`src/rtl/scanout_fetcher_pkg.sv`:
```
// scanout_fetcher_pkg: shared widths, fetch FSM states and nibble select for the scanout path
package scanout_fetcher_pkg;
    localparam int PIXEL_W = 4;
    localparam int WORD_W = 16;
    localparam int PIX_PER_WORD = 4;
    localparam int BUS_ADDR_W = 24;
    typedef enum logic [1:0] {IDLE, REQ, DRAIN, DONE} fetch_state_t;
    function automatic logic [PIXEL_W-1:0] pick_nibble(input logic [WORD_W-1:0] word, input logic [1:0] sel);
        return word[PIXEL_W*int'(sel) +: PIXEL_W];
    endfunction
endpackage

```
`src/rtl/scanout_fetcher_if.sv`:
```
// scanout_fetcher_if: local-bus read port between the fetcher (master) and the SDRAM controller
interface scanout_fetcher_if;
    import scanout_fetcher_pkg::*;
    logic [BUS_ADDR_W-1:0] bus_addr;
    logic bus_ram_request;
    logic bus_n_write_enable;
    logic [WORD_W-1:0] bus_data_read;
    logic data_ready;
    modport master(output bus_addr, bus_ram_request, bus_n_write_enable, input bus_data_read, data_ready);
    modport slave(input bus_addr, bus_ram_request, bus_n_write_enable, output bus_data_read, data_ready);
endinterface

```
`src/rtl/scanout_fetcher_sync_fifo.sv`:
```
// sync_fifo: show-ahead word FIFO, same-cycle push/pop (push allowed into full when popping), sync flush
module sync_fifo #(
    parameter int WIDTH = 16,
    parameter int DEPTH = 16
) (
    input  logic clk50M,
    input  logic reset,
    input  logic flush,
    input  logic push,
    input  logic [WIDTH-1:0] push_data,
    input  logic pop,
    output logic [WIDTH-1:0] head,
    output logic [$clog2(DEPTH):0] level,
    output logic empty,
    output logic full
);
    localparam int AW = $clog2(DEPTH);
    logic [WIDTH-1:0] mem [DEPTH];
    logic [AW-1:0] wr_ptr, rd_ptr;
    logic do_push, do_pop;
    assign empty = level == '0;
    assign full = level == (AW+1)'(DEPTH);
    assign do_pop = pop && !empty;
    assign do_push = push && (!full || do_pop);
    assign head = mem[rd_ptr];
    always_ff @(posedge clk50M) begin
        if (do_push) mem[wr_ptr] <= push_data;
    end
    always_ff @(posedge clk50M) begin
        if (reset || flush) begin
            wr_ptr <= '0;
            rd_ptr <= '0;
            level <= '0;
        end else begin
            if (do_push) wr_ptr <= wr_ptr + AW'(1);
            if (do_pop) rd_ptr <= rd_ptr + AW'(1);
            level <= level + (AW+1)'(do_push) - (AW+1)'(do_pop);
        end
    end
endmodule

```
`src/rtl/scanout_fetcher.sv`:
```
// scanout_fetcher: frame-synchronous SDRAM prefetch into a word FIFO, unpacked to 4-bit pixels
module scanout_fetcher import scanout_fetcher_pkg::*; #(
    parameter int FIFO_DEPTH = 16,
    parameter int FRAME_WORDS = 19200,
    parameter logic [BUS_ADDR_W-1:0] BASE_ADDR = 24'd0
) (
    input  logic clk50M,
    input  logic reset,
    input  logic frame_start,
    input  logic pix_ce,
    input  logic pix_visible,
    output logic [PIXEL_W-1:0] rgb_data,
    scanout_fetcher_if.master bus,
    output logic underflow,
    output logic [$clog2(FIFO_DEPTH):0] fifo_level
);
    localparam int IDX_W = $clog2(FRAME_WORDS + 1) > 15 ? $clog2(FRAME_WORDS + 1) : 15;
    fetch_state_t state;
    logic [IDX_W-1:0] idx;
    logic [1:0] nib;
    logic [WORD_W-1:0] head;
    logic empty, full, take, push, pop, flush, last;
    assign take = pix_ce && pix_visible && !empty;
    assign pop = take && nib == 2'(PIX_PER_WORD - 1);
    assign push = state == REQ && bus.data_ready && !frame_start;
    // an in-flight read is never aborted: the restart waits for its data_ready
    assign flush = state == DRAIN ? bus.data_ready : state == REQ ? frame_start && bus.data_ready : frame_start;
    assign last = idx + IDX_W'(1) == IDX_W'(FRAME_WORDS);
    assign bus.bus_n_write_enable = 1'b1;
    sync_fifo #(.WIDTH(WORD_W), .DEPTH(FIFO_DEPTH)) u_fifo (
        .clk50M(clk50M),
        .reset(reset),
        .flush(flush),
        .push(push),
        .push_data(bus.bus_data_read),
        .pop(pop),
        .head(head),
        .level(fifo_level),
        .empty(empty),
        .full(full)
    );
    always_ff @(posedge clk50M) begin
        if (reset) begin
            state <= IDLE;
            idx <= '0;
            bus.bus_ram_request <= 1'b0;
            bus.bus_addr <= BASE_ADDR;
        end else begin
            case (state)
                IDLE, DONE: begin
                    if (frame_start) begin
                        state <= IDLE;
                        idx <= '0;
                    end else if (state == IDLE && idx < IDX_W'(FRAME_WORDS) && !full) begin
                        state <= REQ;
                        bus.bus_ram_request <= 1'b1;
                        bus.bus_addr <= BASE_ADDR + BUS_ADDR_W'(idx);
                    end
                end
                REQ: begin
                    if (bus.data_ready) begin
                        bus.bus_ram_request <= 1'b0;
                        idx <= frame_start ? '0 : idx + IDX_W'(1);
                        state <= !frame_start && last ? DONE : IDLE;
                    end else if (frame_start) state <= DRAIN;
                end
                DRAIN: begin
                    if (bus.data_ready) begin
                        bus.bus_ram_request <= 1'b0;
                        idx <= '0;
                        state <= IDLE;
                    end
                end
            endcase
        end
    end
    always_ff @(posedge clk50M) begin
        if (reset) begin
            nib <= '0;
            rgb_data <= '0;
            underflow <= 1'b0;
        end else begin
            if (pix_ce) rgb_data <= take ? pick_nibble(head, nib) : '0;
            if (pix_ce && pix_visible && empty) underflow <= 1'b1;
            if (flush) nib <= '0;
            else if (take) nib <= nib + 2'd1;
        end
    end
endmodule

```
`src/flat_wrapper.sv`:
```
// flat-port wrapper written by rule: the top's interface ports become plain ports
module scanout_fetcher_flat import scanout_fetcher_pkg::*;
#(
    parameter int FIFO_DEPTH = 16,
    parameter int FRAME_WORDS = 19200,
    parameter logic [BUS_ADDR_W-1:0] BASE_ADDR = 24'd0
)
  (clk50M, reset, frame_start, pix_ce, pix_visible, rgb_data, underflow, fifo_level, bus_bus_addr, bus_bus_ram_request, bus_bus_n_write_enable, bus_bus_data_read, bus_data_ready);
  scanout_fetcher_if bus_i ();
  input  logic clk50M;
  input  logic reset;
  input  logic frame_start;
  input  logic pix_ce;
  input  logic pix_visible;
  output logic [PIXEL_W-1:0] rgb_data;
  output logic underflow;
  output logic [$clog2(FIFO_DEPTH):0] fifo_level;
  output wire logic [$bits(bus_i.bus_addr)-1:0] bus_bus_addr;
  output wire logic [$bits(bus_i.bus_ram_request)-1:0] bus_bus_ram_request;
  output wire logic [$bits(bus_i.bus_n_write_enable)-1:0] bus_bus_n_write_enable;
  input wire logic [$bits(bus_i.bus_data_read)-1:0] bus_bus_data_read;
  input wire logic [$bits(bus_i.data_ready)-1:0] bus_data_ready;
  assign bus_bus_addr = bus_i.bus_addr;
  assign bus_bus_ram_request = bus_i.bus_ram_request;
  assign bus_bus_n_write_enable = bus_i.bus_n_write_enable;
  assign bus_i.bus_data_read = bus_bus_data_read;
  assign bus_i.data_ready = bus_data_ready;
  scanout_fetcher #(.FIFO_DEPTH(FIFO_DEPTH), .FRAME_WORDS(FRAME_WORDS), .BASE_ADDR(BASE_ADDR)) u_core (.clk50M(clk50M), .reset(reset), .frame_start(frame_start), .pix_ce(pix_ce), .pix_visible(pix_visible), .rgb_data(rgb_data), .bus(bus_i), .underflow(underflow), .fifo_level(fifo_level));
endmodule
```
`config.mk`:
```
export PLATFORM = ihp-sg13g2
export DESIGN_NAME = scanout_fetcher_flat
export DESIGN_NICKNAME = d
export VERILOG_FILES = /design/src/rtl/scanout_fetcher_pkg.sv /design/src/rtl/scanout_fetcher_if.sv /design/src/rtl/scanout_fetcher_sync_fifo.sv /design/src/rtl/scanout_fetcher.sv /design/src/flat_wrapper.sv
export SDC_FILE = /design/constraint.sdc
export NUM_CORES = 1
export LEC_CHECK = 0
export ABC_AREA = 1
export BUFFER_PORTS_ARGS = -buffer_cell sg13g2_buf_2
export CAP_MARGIN = 25
export CORE_ASPECT_RATIO = 1.1
export CORE_MARGIN = 20
export CORE_UTILIZATION = 55
export CTS_CLUSTER_SIZE = 6
export DETAILED_ROUTE_END_ITERATION = 8
export GPL_TIMING_DRIVEN = 0
export PLACE_DENSITY = 0.79
export SYNTH_ARGS = -nofsm -noshare
export SYNTH_HDL_FRONTEND = slang
export SYNTH_SLANG_ARGS = --single-unit
export TNS_END_PERCENT = 20
```
`constraint.sdc`:
```
create_clock -name clk50M -period 2 [get_ports clk50M]
set_clock_uncertainty 0.15 [all_clocks]
set_input_delay 0 -clock clk50M [delete_from_list [all_inputs] [get_ports clk50M]]
set_output_delay 0 -clock clk50M [all_outputs]
set_load 0.05 [all_outputs]
```
-- After elaboration in Yosys (flattened, before gate mapping)
Memories as Yosys holds them, arrays and structs flattened. A register that Yosys moved wholly into a read port is not among the register bits.
Index checks and enable logic that the tools add are counted.
- word-level logic and storage cells: 83
- memories kept: 1
- latch bits: 0
- output and inout port bits: 36
- register bits after elaboration: 53
- memory bits (writable): 256
- input port bits: 22
- bits in read-only memories: 0
- memories (name ; words ; width ; read ports ; clocked after memory_dff ; wr ports ; line ; text):
    u_core.u_fifo.mem ; 16 ; 16 ; 1 ; 1 ; 1 ; scanout_fetcher_sync_fifo.sv:18 ; logic [WIDTH-1:0] mem [DEPTH];
- bitwise logic cells: 1
- add/sub/neg operators: 6
- divide/modulo/power cells: 0
- equality and inequality tests: 14
- shifts and indexed selects: 1
- order comparisons: 1
- mux-type cells: 23
- multiply operators: 0
- reductions and logical operators: 26
- operators by type and width (cell ; count):
    two-way mux 15 bit ; 4
    one-hot mux 15 bit (3 select lines) ; 1
    variable part select 16 x 5 -> 4 bit ; 1
    adder 15 x 1 -> 15 bit (second input constant) ; 1
    equality test 15 bit (second input constant) ; 1
    < comparator 15 bit (second input constant) ; 1
    logical AND 1 bit ; 12
    two-way mux 2 bit ; 6
    two-way mux 4 bit ; 3
    AND reduction 3 bit ; 4
    adder 4 x 1 -> 4 bit (second input constant) ; 2
    inequality test 2 bit (second input constant) ; 4
    two-way mux 1 bit ; 7
    equality test 2 bit (second input constant) ; 3
    one-hot mux 2 bit (3 select lines) ; 1
    OR reduction 2 bit ; 3
    adder 5 x 1 -> 5 bit ; 1
    equality test 5 bit (second input constant) ; 1
    zero test 5 bit ; 1
    subtractor 5 x 1 -> 5 bit ; 1
    inequality test 2 x 1 -> 1 bit (second input constant) ; 2
    zero test 1 bit ; 3
    inequality test 3 x 2 -> 1 bit (second input constant) ; 1
    inequality test 3 bit (second input constant) ; 1
    other kinds (6) ; 7

-- Logic depth before layout (Yosys ltp)
Gate-level depths: netlist of the first run.
- word-level depth: 9
- gate-level depth with buffers: 15
- mapped depth without buffers: 14

-- By module
From an unflattened synthesis of the first run, not the netlist that was laid out.
- cell total of the unflattened synthesis: 1800
- area total of the unflattened synthesis: 27513.2 µm²
- by module, submodules not included (module ; cells each ; times used ; sequential area each (µm²) ; area each (µm²)):
    sync_fifo ; 1533 ; 1 ; 13373.9 ; 23650.5
    scanout_fetcher ; 267 ; 1 ; 1959.6 ; 3862.7

-- Worst setup path after synthesis of the first run
OpenSTA, ideal clock, no wires.
- path type: register to register
- from: register u_core.u_fifo.level[1]
- to: memory u_core.u_fifo.mem[10][1]
- required time: 1.724 ns
- period minus slack after synthesis: 1.616 ns
- path buffers: 2
- cell stages (with the launch flop): 14
- setup time: 0.126 ns
- arrival time: 1.340 ns
- setup slack: 0.384 ns
- cell sequence: dfrbpq_1 -> buf_8 -> nor2_1 -> nand3_1 -> nand3_1 -> nand2b_1 -> nand2_2 -> inv_2 -> nand2_1 -> nor2_2 -> nand2_2 -> buf_2 -> nand2_1 -> o21ai_1
- cells in the longest elaborated chain, start to end: 9
- elaborated cells on any way between the ends: 11
- classes of those cells: eq/ne (1); mux (2); reduce/logical (8)
- ends and longest elaborated chain (element ; line ; text):
    start: declaration ; scanout_fetcher_sync_fifo.sv:13 ; output logic [$clog2(DEPTH):0] level,
    start signal: assignment ; scanout_fetcher_sync_fifo.sv:37 ; level <= level + (AW+1)'(do_push) - (AW+1)'(do_pop);
    zero test 5 bit ; scanout_fetcher_sync_fifo.sv:21 ; assign empty = level == '0;
    zero test 1 bit ; scanout_fetcher_sync_fifo.sv:23, scanout_fetcher.sv:23 ;
    logical AND 1 bit ; scanout_fetcher.sv:23 ; assign take = pix_ce && pix_visible && !empty;
    logical AND 1 bit ; scanout_fetcher.sv:24 ; assign pop = take && nib == 2'(PIX_PER_WORD - 1);
    logical AND 1 bit ; scanout_fetcher_sync_fifo.sv:23 ; assign do_pop = pop && !empty;
    logical OR 1 bit * ; scanout_fetcher_sync_fifo.sv:24 ; assign do_push = push && (!full || do_pop);
    logical AND 1 bit * ; scanout_fetcher_sync_fifo.sv:24 ;
    two-way mux 1 bit * ; scanout_fetcher_sync_fifo.sv:27 ; if (do_push) mem[wr_ptr] <= push_data;
    two-way mux 1 bit (not written as such) * ; scanout_fetcher_sync_fifo.sv:27 ;
    end: declaration ; scanout_fetcher_sync_fifo.sv:18 ;
Every way passes the cells marked *; elsewhere a longest branch is shown, timed or not.

==> flow_metrics.tcl, run 1 <==
set metrics [dict create \
    ys_ff_latch 313 \
    synthDistinctLibCells 29 \
    die_x_um 254 \
    cts_buffer_depth 3 \
    die_area_sq_um 70100 \
    criticalPathCategory "reg -> reg" \
    dr_total_vias 15200 \
    dp_worst_setup_slack_ns -0.491 \
    overflow 0 \
    vias_per_cell 6.35 \
    start_kind "register" \
    io_pins 58 \
    yosysWarnings 1 \
    postRouteAntennaNets 0 \
    drtPass1Iterations 5 \
    clk_pin_slew_ns 0.03 \
    slew-limit-headroom_pct 84.5 \
    hpwl_mm 59.0 \
    syn-cell-area_sq_um 27800 \
    r2r_cells 12 \
    layout.nets 2406 \
    required_ns 2.06 \
    grt_max_degree 9 \
    avgSynthCellArea_sq_um 15.6 \
    arrival_ns 2.04 \
    synth.top_cells.by_count "o21ai_1, dfrbpq_1, nand2_1" \
    hp-class "in -> reg" \
    holdWs_ns 0.0503 \
    rrSetupSlack_ns 0.02 \
    netlist_instances 1786 \
    synth_top_area_share_pct 55.2 \
    cts_root_buffer "buf_8" \
    setup_viol 0 \
    wl_per_cell_um 31.9 \
    synth-seq-area-share_pct 55.2 \
    antenna_found_initial 0 \
    min_from "bus_data_ready" \
    drc_errors 0 \
    n_antenna_cell 0 \
    clock_latency_ns 0.34 \
    maxCapViolations 0 \
    fillers 2253 \
    end_kind "register" \
    powerDensity_nw_per_um2 461 \
    fin_total_pwr_mw 16.2 \
    dr.first_iter.drc_count 1475 \
    setup_slack_ns 0.0228 \
    cts_max_level 3 \
    grt_pass1_vias 14000 \
    final_hold_viol_count 0 \
    timing_worst_slew_pin_value_ns 0.389 \
    start_util_pct 56.3 \
    drv_fanout 0 \
    cts.sinks 313 \
    critPathMaxFanout 8 \
    fmax_ghz 0.506 \
    timing.final.crit_share_pct 98.9 \
    grtUsageTotal_pct 13.8 \
    run_status "finished, final reports clean" \
    worstHoldEndpoint "u_core.bus.bus_ram_request$_SDFFE_PP0P_" \
    synth_ff_type "dfrbpq_1" \
    cts_tree "done" \
    fin_crit_ns 1.98 \
    leakage_nw 1110 \
    core_sq_um 49400 \
    dieHeight_um 276 \
    drive_above_1_share_pct 12.5 \
    place.gp.congestion 0.551 \
    max-vdd-ir-drop_mv 14.9 \
    routed_wl_mm 76.2 \
    yosysTopAreaCell "dfrbpq_1" \
    synthTopCellsByArea "dfrbpq_1, o21ai_1, nand2_1" \
    taps 0 \
    syn2layout_area_growth_pct 26.7 \
    synth.most_common_cell "o21ai_1" \
    numCtsBuffers 62 \
    rsz0062_at_grt "yes" \
    grt_pass1_wl_mm 109 \
    row_count 61 \
    maxSlewViolCount 0 \
    whs_path_depth 3 \
    r2r_end "u_core.rgb_data[3]$_SDFFE_PP0P_" \
    port_buffers 46 \
]
-- how the worst max path moves through the flow --
| stage | endpoint | slack, ns |
|---|---|---|
| 3_5_place_dp | u_core.rgb_data[2]$_SDFFE_PP0P_ | -0.49 |
| 2_1_floorplan | u_core.u_fifo.mem[10][1]$_DFFE_PP_ | 0.38 |
| 6_report | u_core.rgb_data[3]$_SDFFE_PP0P_ | 0.02 |
| 3_3_place_gp | u_core.rgb_data[2]$_SDFFE_PP0P_ | -0.09 |
| 5_1_grt | u_core.u_fifo.mem[7][14]$_DFFE_PP_ | -0.02 |
| 4_1_cts | u_core.u_fifo.mem[8][2]$_DFFE_PP_ | 0.001 |
-- worst max-delay path: stages, from the launching register on --
cell	delay (ns)
dfrbpq_1	0.18
buf_4	0.12
buf_1	0.18
buf_1	0.30
nand2b_1	0.14
nand3_1	0.08
nand3_1	0.20
nand3_1	0.09
a21oi_1	0.09
nor2_2	0.10
nand2_2	0.08
a22oi_1	0.09
nor2_1	0.05
-- final cells by class --
class	instances	area, sq um	share of cell area (%)
flip-flops and latches	313	15300	43.6
multi-input cells	1212	10500	29.9
clock buffers	65	2750	7.82
tie cells	323	2340	6.66
repair buffers	214	2200	6.25
plain buffers	142	1380	3.92
inverters	116	637	1.81
clock inverters	2	16.3	0.0464
-- per-stage QoR --
stage	instance area, sq um	cells	utilization, %	TNS [ns]
final	35200	2387	71.3	0
after global routing	35200	2387	71.3	-0.0475
after CTS	34800	2371	70.4	0
after detailed placement	31400	2278	63.7	-29.37
after global placement	30500	2153	61.8	-0.141
after floorplan	30100	2107	-	0
-- power breakdown --
part | internal [mW] | switching, mW
Sequential | 8.76 | 0.0880
Clock | 4.37 | 2.07
Combinational | 0.302 | 0.640
-- sequential cells by signal, summed over array words and instances (netlist names), named ones only --
signal and flops:
u_core.bus.bus_addr 15, u_core.u_fifo.rd_ptr 4, u_core.state 2, u_core.u_fifo.level 5, u_core.bus.bus_ram_request 1, u_core.u_fifo.wr_ptr 4, u_core.idx 15, u_core.u_fifo.mem 256
u_core.underflow 1, u_core.rgb_data 4, u_core.nib 2
-- layer usage --
metal | global-route usage, % | vias up | wire length, um
Metal5 | 0.0882 | - | 413
Metal3 | 20.3 | 1118 | 30800
Metal1 | - | 7034 | -
Metal4 | 3.06 | 55 | 9910
Metal2 | 33.7 | 6952 | 35100
-- cell families after synthesis --
| group | count (synthesis) | share of synthesized area [%] |
|---|---|---|
| simple gates | 768 | 23.1 |
| other cells | 2 | 0.0523 |
| buf+inv | 259 | 6.94 |
| flops | 313 | 55.2 |
| xor+xnor | 4 | 0.209 |
| compound gates | 440 | 14.5 |
-- cells in the final DEF (no fill, tap or decap), types with 4 or more instances in the layout --
| master | Yosys | final |
|---|---|---|
| a21oi_1 | 108 | 107 |
| a22oi_1 | 4 | 4 |
| buf_1 | 84 | 142 |
| buf_16 | 0 | 56 |
| buf_2 | 35 | 128 |
| buf_4 | 22 | 53 |
| buf_8 | 2 | 20 |
| dfrbpq_1 | 313 | 313 |
| dlygate4sd3_1 | 0 | 22 |
| inv_1 | 115 | 114 |
| nand2_1 | 303 | 298 |
| nand2_2 | 19 | 24 |
| nand2b_1 | 171 | 171 |
| nand3_1 | 195 | 195 |
| nand4_1 | 5 | 5 |
| nor2_1 | 43 | 41 |
| nor2_2 | 7 | 9 |
| nor2b_1 | 6 | 6 |
| nor3_1 | 13 | 13 |
| o21ai_1 | 324 | 324 |
| tiehi | 1 | 314 |
| tielo | 1 | 9 |
-- timing repair --
item                                   in CTS  in global routing
pin swaps                                   3                 13
endpoints found under the hold margin     131                  0
resized for setup                          58                 84
setup endpoints to repair                 229                227
gates cloned                                0                  0
setup buffers                               4                 17
hold buffers                               22                  0
No activity file was read; power rests on OpenSTA's default activity.
==> inputs of run 2 (changes only) <==
Settings changed: CTS_BUF_LIST from default to sg13g2_buf_16.
==> run 2 against run 1 <==
Utilization grew 0.42 points. Sequential power is essentially flat. Critical path type unchanged. Worst setup slack lost 0.010 ns. Largest power group unchanged. First-iteration DRC count grew 2.4%.
==> flow_metrics.tcl, run 2 (synthesis results as in run 1) <==
set metrics [dict create \
    max-vdd-ir-drop_mv 10.7 \
    holdWs_ns 0.0856 \
    post-route-util_pct 71.7 \
    setup-tns-final_ns 0 \
    cts_tree "done" \
    critPathMaxFanout 8 \
    post-route-cell-area_sq_um 35400 \
    dpl_cell_area_sq_um 31400 \
    end_kind "register" \
    criticalPathCategory "reg -> reg" \
    row_count 61 \
    min_from "reset" \
    maxSlewViolCount 0 \
    hp-class "in -> reg" \
    fmax_ghz 0.503 \
    grt_max_degree 9 \
    cts_max_level 3 \
    postRouteAntennaNets 0 \
    cts_root_buffer "buf_16" \
    largest_reg_flops 256 \
    drc_errors 0 \
    vias_per_cell 6.39 \
    final_hold_viol_count 0 \
    die_area_sq_um 70100 \
    rsz0062_at_grt "yes" \
    p_seq_share_pct 53.2 \
    power.internal_mw 13.8 \
    grt_pass1_wl_mm 110 \
    clock_latency_ns 0.28 \
    mostFrequentLayoutCells "o21ai_1, tiehi, dfrbpq_1" \
    n_antenna_cell 0 \
    layout.nets 2410 \
    dp_worst_setup_slack_ns -0.491 \
    clk_pin_slew_ns 0.02 \
    cts_buffer_depth 3 \
    timing_worst_slew_pin_value_ns 0.397 \
    run_status "finished, final reports clean" \
    wl_per_cell_um 32.1 \
    place.gp.congestion 0.551 \
    setup_slack_ns 0.0126 \
    taps 0 \
    leakage_nw 1110 \
    largestRegisters "u_core.u_fifo.mem: 256 flops, u_core.bus.bus_addr: 15 flops, u_core.idx: 15 flops" \
    final_common_cell "o21ai_1" \
    timing.final.crit_share_pct 99.4 \
    fillers 2233 \
    required_ns 2.00 \
    numCtsBuffers 62 \
    dr.first_iter.drc_count 1510 \
    dieHeight_um 276 \
    drive_above_1_share_pct 12.5 \
    dr_total_vias 15300 \
    overflow 0 \
    cts.sinks 313 \
    arrival_ns 1.99 \
    power_switching_mw 2.86 \
    antenna_found_initial 0 \
    maxCapViolations 0 \
    routed_wl_mm 76.9 \
    core_sq_um 49400 \
    top_register "u_core.u_fifo.mem" \
    start_util_pct 56.3 \
    drv_fanout 0 \
    pwr-share-comb_pct 5.7 \
    io_pins 58 \
    setup_viol 0 \
    start_kind "register" \
    grt_pass1_vias 14000 \
    syn2layout_area_growth_pct 27.5 \
    power_frac_clock_pct 41.1 \
    swShare_pct 17.2 \
    fin_crit_ns 1.99 \
    hpwl_mm 59.0 \
    die_x_um 254 \
    grtUsageTotal_pct 13.9 \
    drtPass1Iterations 5 \
    port_buffers 46 \
    powerDensity_nw_per_um2 470 \
    slew-limit-headroom_pct 84.1 \
]
[run 2: changes by cell type in the layout (fill, tap and decap cells not counted), sizes merged]
cell | previous run | this run
dlygate4sd3 | 22 | 21
buf | 399 | 404
[run 2: final timing paths]
check | endpoint | slack, ns | depth (start not counted)
worst max-delay path | u_core.rgb_data[3]$_SDFFE_PP0P_ | 0.01 | 12
worst min-delay path | u_core.idx[4]$_SDFFE_PP0P_ | 0.09 | 3
worst max register to register | u_core.rgb_data[3]$_SDFFE_PP0P_ | 0.01 | 12
worst min register to register | u_core.u_fifo.mem[4][10]$_DFFE_PP_ | 0.14 | 2
[run 2: per-layer routing]
layer | routed length (um) | share of wire (%) | GRT usage, %
Metal2 | 35300 | 46 | 34.6
Metal3 | 30500 | 40 | 20.1
Metal4 | 10300 | 13 | 2.70
Metal5 | 849 | 1.1 | 0.162
[run 2: power groups by stage]
stage | combinational (mW) | sequential (mW) | clock (mW)
after floorplan | 0.505 | 8.95 | 0
after global placement | 0.817 | 8.90 | 0
after detailed placement | 0.868 | 8.91 | 0
after CTS | 0.906 | 8.85 | 6.80
after global routing | 1.03 | 8.86 | 7.04
final | 0.948 | 8.85 | 6.84
[run 2: repair_timing]
| action | in CTS | in global routing |
|---|---|---|
| setup buffers | 10 | 16 |
| setup endpoints to repair | 229 | 230 |
| hold endpoints to repair | 115 | 0 |
| pin swaps | 4 | 16 |
| hold buffers | 21 | 0 |
| gates resized for setup | 59 | 83 |
[run 2: cell type report]
| class | count | area (sq um) | share of cell area [%] |
|---|---|---|---|
| clock buffer | 65 | 2950 | 8.33 |
| sequential | 313 | 15300 | 43.3 |
| clock inverter | 2 | 16.3 | 0.0461 |
| tie | 323 | 2340 | 6.62 |
| timing repair buffer | 218 | 2230 | 6.31 |
| multi-input combinational | 1212 | 10500 | 29.7 |
| inverter | 116 | 637 | 1.80 |
| buffer | 142 | 1360 | 3.85 |
[run 2: worst max-delay path, cell delays in order (launching register included)]
cell and delay [ns]:
dfrbpq_1 0.18, buf_4 0.12, buf_1 0.19, buf_1 0.31, nand2b_1 0.14, nand3_1 0.08
nand3_1 0.20, nand3_1 0.10, a21oi_1 0.09, nor2_2 0.10, nand2_2 0.08, a22oi_1 0.09
nor2_1 0.05
[run 2: metrics by stage]
step,std cells,total power [mW]
floorplan,2107,9.46
global placement,2153,9.72
detailed placement,2278,9.78
CTS,2376,16.6
global route,2391,16.9
finish,2391,16.6
